[config.mk]
export PLATFORM = asap7
export DESIGN_NAME = data_memory_pl
export DESIGN_NICKNAME = d
export VERILOG_FILES = /design/src/rtl/data_mem_pkg.sv /design/src/rtl/data_mem_array.sv /design/src/rtl/data_memory_pl.sv
export SDC_FILE = /design/constraint.sdc
export NUM_CORES = 2
export LEC_CHECK = 0
export ABC_AREA = 1
export ABC_CLOCK_PERIOD_IN_PS = 350
export BUFFER_PORTS_ARGS = -buffer_cell BUFx2_ASAP7_75t_R
export CAP_MARGIN = 20
export CELL_PAD_IN_SITES_DETAIL_PLACEMENT = 2
export CELL_PAD_IN_SITES_GLOBAL_PLACEMENT = 2
export CORE_MARGIN = 1
export CORE_UTILIZATION = 25
export CORNER = BC
export CTS_CLUSTER_SIZE = 40
export DETAILED_ROUTE_END_ITERATION = 16
export PLACE_DENSITY = 0.53
export SLEW_MARGIN = 30
export SYNTH_ARGS = -nofsm -noshare
export SYNTH_HDL_FRONTEND = slang
export SYNTH_SLANG_ARGS = --single-unit
[constraint.sdc]
# times in ps, capacitances in fF
create_clock -name clk -period 350 [get_ports clk]
set_clock_uncertainty 10 [all_clocks]
set_input_delay 70 -clock clk [delete_from_list [all_inputs] [get_ports clk]]
set_output_delay 70 -clock clk [all_outputs]
set_load 5 [all_outputs]
[src/rtl/data_mem_pkg.sv]
// Shared types and defaults for the pipelined data memory.
package data_mem_pkg;

    localparam int unsigned DEF_DATA_W = 32'd8;
    localparam int unsigned DEF_ADDR_W = 32'd8;

    // Controller state: clearing the array after reset, or serving requests.
    typedef enum logic {
        INIT  = 1'b0,
        READY = 1'b1
    } state_e;

    // Number of byte lanes in a data word.
    function automatic int unsigned be_width(input int unsigned data_w);
        return data_w / 32'd8;
    endfunction

endpackage

[src/rtl/data_mem_array.sv]
// Single-port synchronous RAM with per-byte write enables and a registered
// read port. Storage has no reset; only the read register is reset.
module data_mem_array #(
    parameter int unsigned DATA_W = 32'd8,
    parameter int unsigned ADDR_W = 32'd8,
    parameter int unsigned BE_W   = DATA_W / 32'd8
) (
    input  logic              clk,
    input  logic              rst_n,
    input  logic              en,
    input  logic              we,
    input  logic [ADDR_W-1:0] addr,
    input  logic [DATA_W-1:0] wdata,
    input  logic [BE_W-1:0]   be,
    output logic [DATA_W-1:0] rdata
);

    localparam int unsigned DEPTH = 32'd1 << ADDR_W;

    logic [DATA_W-1:0] mem_q [DEPTH];
    logic [DATA_W-1:0] rdata_d;
    logic [DATA_W-1:0] rdata_q;

    // Byte-lane writes into storage; contents survive rst_n by design.
    always_ff @(posedge clk) begin
        if (en && we) begin
            for (int i = 0; i < int'(BE_W); i++) begin
                if (be[i]) begin
                    mem_q[addr][8*i +: 8] <= wdata[8*i +: 8];
                end
            end
        end
    end

    // Next read-register value: load on a read, otherwise hold.
    always_comb begin
        rdata_d = rdata_q;
        if (en && !we) begin
            rdata_d = mem_q[addr];
        end else begin
            rdata_d = rdata_q;
        end
    end

    // Read register with asynchronous clear.
    always_ff @(posedge clk or negedge rst_n) begin
        if (!rst_n) begin
            rdata_q <= {DATA_W{1'b0}};
        end else begin
            rdata_q <= rdata_d;
        end
    end

    assign rdata = rdata_q;

endmodule

[src/rtl/data_memory_pl.sv]
// Data memory with valid/ready request port, byte-enable writes and a
// one-cycle read response. After reset the array is optionally zeroed,
// one word per cycle, before requests are accepted.
module data_memory_pl
    import data_mem_pkg::*;
#(
    parameter int unsigned DATA_W         = DEF_DATA_W,
    parameter int unsigned ADDR_W         = DEF_ADDR_W,
    parameter int unsigned CLEAR_ON_RESET = 32'd1
) (
    input  logic                  clk,
    input  logic                  rst_n,
    input  logic                  req_valid,
    output logic                  req_ready,
    input  logic                  req_we,
    input  logic [ADDR_W-1:0]     req_addr,
    input  logic [DATA_W-1:0]     req_wdata,
    input  logic [DATA_W/8-1:0]   req_be,
    output logic                  rsp_valid,
    output logic [DATA_W-1:0]     rsp_rdata,
    output logic                  init_done
);

    localparam int unsigned       BE_W     = be_width(DATA_W);
    localparam logic [ADDR_W-1:0] CLR_LAST = {ADDR_W{1'b1}};
    localparam bit                DO_CLEAR = (CLEAR_ON_RESET != 32'd0);

    state_e            state_d,     state_q;
    logic [ADDR_W-1:0] clr_cnt_d,   clr_cnt_q;
    logic              rsp_valid_d, rsp_valid_q;
    logic              req_ready_d, req_ready_q;
    logic              init_done_d, init_done_q;

    logic              accept_s;
    logic              mem_en_s;
    logic              mem_we_s;
    logic [ADDR_W-1:0] mem_addr_s;
    logic [DATA_W-1:0] mem_wdata_s;
    logic [BE_W-1:0]   mem_be_s;
    logic [DATA_W-1:0] mem_rdata_s;

    assign accept_s = req_valid && req_ready_q;

    // Next-state logic: clear sweep in INIT, read-response tracking in READY.
    always_comb begin
        state_d     = state_q;
        clr_cnt_d   = clr_cnt_q;
        rsp_valid_d = 1'b0;
        case (state_q)
            INIT: begin
                if (DO_CLEAR) begin
                    if (clr_cnt_q == CLR_LAST) begin
                        state_d   = READY;
                        clr_cnt_d = {ADDR_W{1'b0}};
                    end else begin
                        clr_cnt_d = clr_cnt_q + {{(ADDR_W-1){1'b0}}, 1'b1};
                    end
                end else begin
                    state_d = READY;
                end
            end
            READY: begin
                if (accept_s && !req_we) begin
                    rsp_valid_d = 1'b1;
                end else begin
                    rsp_valid_d = 1'b0;
                end
            end
            default: begin
                state_d   = INIT;
                clr_cnt_d = {ADDR_W{1'b0}};
            end
        endcase
        // Handshake outputs are registered copies of the next state.
        req_ready_d = (state_d == READY);
        init_done_d = (state_d == READY);
    end

    // Controller registers; reset restarts the clear sweep from address 0.
    always_ff @(posedge clk or negedge rst_n) begin
        if (!rst_n) begin
            state_q     <= INIT;
            clr_cnt_q   <= {ADDR_W{1'b0}};
            rsp_valid_q <= 1'b0;
            req_ready_q <= 1'b0;
            init_done_q <= 1'b0;
        end else begin
            state_q     <= state_d;
            clr_cnt_q   <= clr_cnt_d;
            rsp_valid_q <= rsp_valid_d;
            req_ready_q <= req_ready_d;
            init_done_q <= init_done_d;
        end
    end

    // Array port mux: the clear sweep owns the port in INIT, requests in READY.
    always_comb begin
        mem_en_s    = 1'b0;
        mem_we_s    = 1'b0;
        mem_addr_s  = req_addr;
        mem_wdata_s = req_wdata;
        mem_be_s    = req_be;
        if (state_q == INIT) begin
            mem_en_s    = DO_CLEAR;
            mem_we_s    = 1'b1;
            mem_addr_s  = clr_cnt_q;
            mem_wdata_s = {DATA_W{1'b0}};
            mem_be_s    = {BE_W{1'b1}};
        end else begin
            mem_en_s    = accept_s;
            mem_we_s    = req_we;
            mem_addr_s  = req_addr;
            mem_wdata_s = req_wdata;
            mem_be_s    = req_be;
        end
    end

    data_mem_array #(
        .DATA_W (DATA_W),
        .ADDR_W (ADDR_W),
        .BE_W   (BE_W)
    ) u_array (
        .clk   (clk),
        .rst_n (rst_n),
        .en    (mem_en_s),
        .we    (mem_we_s),
        .addr  (mem_addr_s),
        .wdata (mem_wdata_s),
        .be    (mem_be_s),
        .rdata (mem_rdata_s)
    );

    assign req_ready = req_ready_q;
    assign rsp_valid = rsp_valid_q;
    assign rsp_rdata = mem_rdata_s;
    assign init_done = init_done_q;

endmodule

# ---- After elaboration in Yosys (flattened, before gate mapping)
# Memories as Yosys holds them, arrays and structs flattened. A register that Yosys moved wholly into a read port is not among the register bits.
# Index checks and enable logic that the tools add are counted.
dict set report classes {
  n_addsub 1
  eq_ne 1
  n_mux 13
  n_reduce_logical 7
}
# operator n
set ops {}
lappend ops {{8-bit 2-to-1 mux} 3}
lappend ops {{1-bit 2-to-1 mux} 10}
lappend ops {{8-bit by 1-bit adder with 8-bit output (second input constant)} 1}
lappend ops {{8-bit equality test (second input constant)} 1}
lappend ops {{1-bit logical AND} 4}
lappend ops {{1-bit zero test} 3}
dict set report word_totals {
  reg_bits 10
  ramBits 2048
  in_bits 21
  out_inout_bits 11
  n_memories 1
}
# memory depth word_bits rd rd_clocked_by_memory_dff write_ports line_no
set memory_table {}
lappend memory_table {u_array.mem_q 256 8 1 1 1 data_mem_array.sv:20} ;# logic [DATA_W-1:0] mem_q [DEPTH];

# ---- Logic depth before layout (Yosys ltp)
dict set report logic_depth {
  word_depth 5
  ltp_mapped 16
  mapped_depth_nobuf 13
}

# ---- Hierarchy
# A second synthesis with hierarchy kept.
dict set report hier_totals {
  cells_unflattened 11524
  hier_area_um2 1449.135
}
# mod instances cells_per_inst area_each_um2 seq_area_each_um2
set modules_own_cells {}
lappend modules_own_cells {data_mem_array 1 11452 1438.973 600.229}
lappend modules_own_cells {data_memory_pl 1 72 10.162 3.791}

# ---- Worst setup path after synthesis
# No wires, ideal clock.
dict set report synth_path {
  path_kind {in2reg}
  startpoint {in req_addr[3]}
  endpoint {mem u_array.mem_q[212][5] in the netlist's numbering}
  arrival_ps 276.8
  t_required_ps 324.8
  path_slack_ps 48.0
  path_stages 11
  n_path_buf 3
  cell_sequence {NOR2x1 > AO21x1 > INVx1 > NOR2x2 > BUFx6f > NAND2x2 > BUFx6f > NOR2x2 > BUFx2 > NOR2x1 > AO21x1}
}
dict set report synth_via {
  elab_chain_cells 1
}
# element line_no
set synth_rtl {}
lappend synth_rtl {{from (decl)} data_memory_pl.sv:16} ;# input logic [ADDR_W-1:0] req_addr,
lappend synth_rtl {{8-bit 2-to-1 mux} data_memory_pl.sv:103} ;# if (state_q == INIT) begin
lappend synth_rtl {{to (decl)} data_mem_array.sv:20}
# Every way passes these cells.

==> results.sh <==
export IMPL_grt_remaining_overflow=0
export IMPL_hold_path_depth=4
export IMPL_cap_violations=0
export IMPL_drt_iter0_markers=1467
export IMPL_gp_congestion=0.566
export IMPL_drt_pass1_iter_count=4
export IMPL_rsz0062_at_grt="yes"
export IMPL_syn_avg_cell_area_um2=0.126
export IMPL_cellLeakagePower_nw=1270
export IMPL_r2r_start="init_done"
export IMPL_dp_hpwl_mm=34.6
export IMPL_drive_above_1_share=0.166
export IMPL_drc=0
export IMPL_dp_slack_ps=-90.9
export IMPL_end_kind="flip-flop"
export IMPL_path_clk_slew_ps=14
export IMPL_coreArea_um2=5970
export IMPL_critPathKind="flip-flop to flip-flop"
export IMPL_timing_final_ws_setup_ps=-45.2
export IMPL_cts_buffers_inserted=123
export IMPL_die_height_um=79.4
export IMPL_rows=286
export IMPL_dp_cells=13100
export IMPL_r2r_cells=18
export IMPL_cp_max_fo=6
export IMPL_dieArea_um2=6310
export IMPL_grt_pass1_vias=98600
export IMPL_fin_cells=13600
export IMPL_final_nets=12500
export IMPL_max_slew_margin=0.462
export IMPL_wl_per_cell_um=3.63
export IMPL_wl_mm=49.5
export IMPL_clk_insertion_delay_late_ps=114
export IMPL_max_freq_mhz=2530
export IMPL_whs_endpoint="u_array.mem_q[13][4]"
export IMPL_crit_path_cell_trace="BUFx3, BUFx6f, NOR2x2, AOI21x1, BUFx10, BUFx12f, NOR2x2, BUFx6f, BUFx12f, BUFx3, AOI22x1, AOI21x1, NOR2x1, AOI21x1, NOR2x1, AOI21x1, NOR2x1, AOI21x1"
export IMPL_timing_hold_violations_final=0
export IMPL_m4_wirelength_mm=1.70
export IMPL_power_density_nw_per_um2=10700
export IMPL_m2Wirelength_mm=22.0
export IMPL_viasPerCell=7.75
export IMPL_syn_area_um2=1500
export IMPL_critPathArrivalTime_ps=472
export IMPL_cpMaxStageDelayCell="DFFASRHQNx1"
export IMPL_final_core_util=0.286
export IMPL_postSynthCellCount=11900
export IMPL_tritoncts="done"
export IMPL_finalSetupViolations=1191
export IMPL_cts_sinks=2066
export IMPL_ys_seq_area_frac=0.403
export IMPL_hold_class="input port to flip-flop"
export IMPL_holdCritStartpoint="req_wdata[4]"
export IMPL_cts_root_buffer="BUFx16f"
export IMPL_synth_cell_types=30
export IMPL_outcome="complete, but fails checks"
export IMPL_placed_area_um2=1590
export IMPL_syn_to_final_growth_pct=14.1
export IMPL_die_w_um=79.4
export IMPL_ys_warnings_count=1
export IMPL_via_count=106000
export IMPL_critPathLaunchType="flip-flop"
export IMPL_grt_first_pass_wirelength_mm=68.6
export IMPL_grt_start_max_net_pins=63
export IMPL_htree_levels=3
export IMPL_ios=32
export IMPL_timing_rr_end="u_array.rdata[1]"
export IMPL_track_usage=0.0908
export IMPL_routed_wl_m3_mm=25.2
export IMPL_min_period_ps=395
export IMPL_cp_required_ps=427
export IMPL_finalInstanceArea_um2=1710
export IMPL_ys_ff_latch=2066
export IMPL_vdd_ir_drop_max_uv=7780
export IMPL_tightestPinTransition_ps=172
export IMPL_ant_nets=0
export IMPL_power_mw=18.2
export IMPL_violations="negative setup slack"
export IMPL_r2r_slack_ps=-45
export IMPL_start_util=0.251
export IMPL_critPathMaxStageDelay_ps=43
export IMPL_slew_violations=0
export IMPL_antenna_cells=0
export IMPL_path_common_cell="AOI21x1"
export IMPL_finalCritPeriodShare=1.13
export IMPL_clockBufferDepth=4
export IMPL_port_buffers=31
## cell families (layout without fill, tap and decap cells)
kind of cell              after synthesis  count (layout)  synth area share
AOI/OAI and AO/OA                    3944            3944             0.268
xor gates and xnor gates                7               7          0.000749
buffers and inverters                1635            2357            0.0688
DFF                                  2066            2066             0.403
other                                   1              18         0.0000292
and+or+nand+nor                      4233            4235             0.259
## worst max-delay path by stage
stage | startpoint | endpoint | cells past startpoint
4_1_cts | init_done | u_array.rdata[2] | 18
3_5_place_dp | req_addr[3] | u_array.rdata[2] | 16
2_1_floorplan | req_addr[3] | u_array.mem_q[212][5] | 11
5_1_grt | init_done | u_array.rdata[7] | 20
3_3_place_gp | req_addr[3] | u_array.rdata[2] | 16
6_report | init_done | u_array.rdata[1] | 18
## registers in the layout (all words and copies together) (netlist names)
signal	cells
u_array.mem_q	2048
clr_cnt_q	8
u_array.rdata	8
init_done	1
rsp_valid	1
## layer usage
layer  track usage  vias to the layer above  share of wire
M6               0                        0              0
M7               0                        -              0
M2           0.222                    62900           0.45
M1               -                    39600              -
M4         0.00898                      315          0.034
M5         0.00735                        0          0.011
M3           0.198                     2789           0.51
## worst max-delay path: cells and delay by family, from the launching register on
kind	cells	cell delay, ps
flip-flops	1	43
AND/OR/NAND/NOR	5	71
AO/OA/AOI/OAI	6	84
buffers and inverters	7	129
## repair_timing
item                                    in CTS  in global routing
hold buffers                                26                  0
hold endpoints to repair                   162                  0
gates resized for setup                    294                122
pin swaps                                   99                 34
endpoints found under the setup margin    1869               1766
setup buffers                              143                 83
cloned                                      45                 20
## power by group
part,switching (mW),leakage [nW],internal [mW]
sequential,0.00280,271,8.83
clock,3.56,71.0,5.81
combinational,0.0132,931,0.0136
## Yosys cell counts
cell type / instances / share of area
AND2x2: 17 / 0.00099
AND2x4: 5 / 0.00049
AND3x1: 2 / 0.00012
AND5x1: 1 / 0.000078
AO21x1: 2167 / 0.13
AO21x2: 4 / 0.00027
AOI21x1: 737 / 0.057
AOI22x1: 186 / 0.018
BUFx2: 805 / 0.039
BUFx3: 67 / 0.0039
BUFx4: 6 / 0.00041
BUFx4f: 15 / 0.0012
BUFx5: 11 / 0.00086
BUFx6f: 27 / 0.0026
DFFASRHQNx1: 18 / 0.0046
DFFHQNx1: 2048 / 0.40
INVx1: 699 / 0.020
INVx2: 4 / 0.00016
INVx3: 1 / 0.000049
NAND2x1: 299 / 0.017
NAND2x2: 28 / 0.0027
NAND3x1: 66 / 0.0071
NOR2x1: 3610 / 0.21
NOR2x2: 185 / 0.018
OA21x2: 22 / 0.0015
OAI21x1: 828 / 0.064
OR2x2: 20 / 0.0012
TIEHIx1: 1 / 0.000029
XNOR2x2: 1 / 0.00011
XOR2x2: 6 / 0.00064
## stage by stage
step	TNS (ps)	hold slack (ps)
floorplan	0	37.4
global placement	-35834	38.4
detailed placement	-32824	38.9
CTS	-5126	0.159
global route	-26969	18.9
finish	-12953	28.0
## cells in the final DEF, fill, tap and decap left out, drive strengths merged, types with 20 or more instances in the layout
master,n
NOR2,3797
AO21,2171
DFFHQN,2048
BUF,1623
OAI21,828
AOI21,737
INV,731
NAND2,327
AOI22,186
NAND3,66
OA21,22
AND2,22
OR2,20
## area by class of cell
cell class | instances | area [um^2]
fillers | 30000 | 4260
tie cells | 18 | 0.787
inverters | 704 | 31.2
multi-input cells | 8186 | 801
flip-flops and latches | 2066 | 604
clock buffers | 197 | 67.7
clock inverters | 30 | 3.35
well taps | 1004 | 29.3
repair buffers | 1426 | 172
No activity file was read; power rests on OpenSTA's default activity.
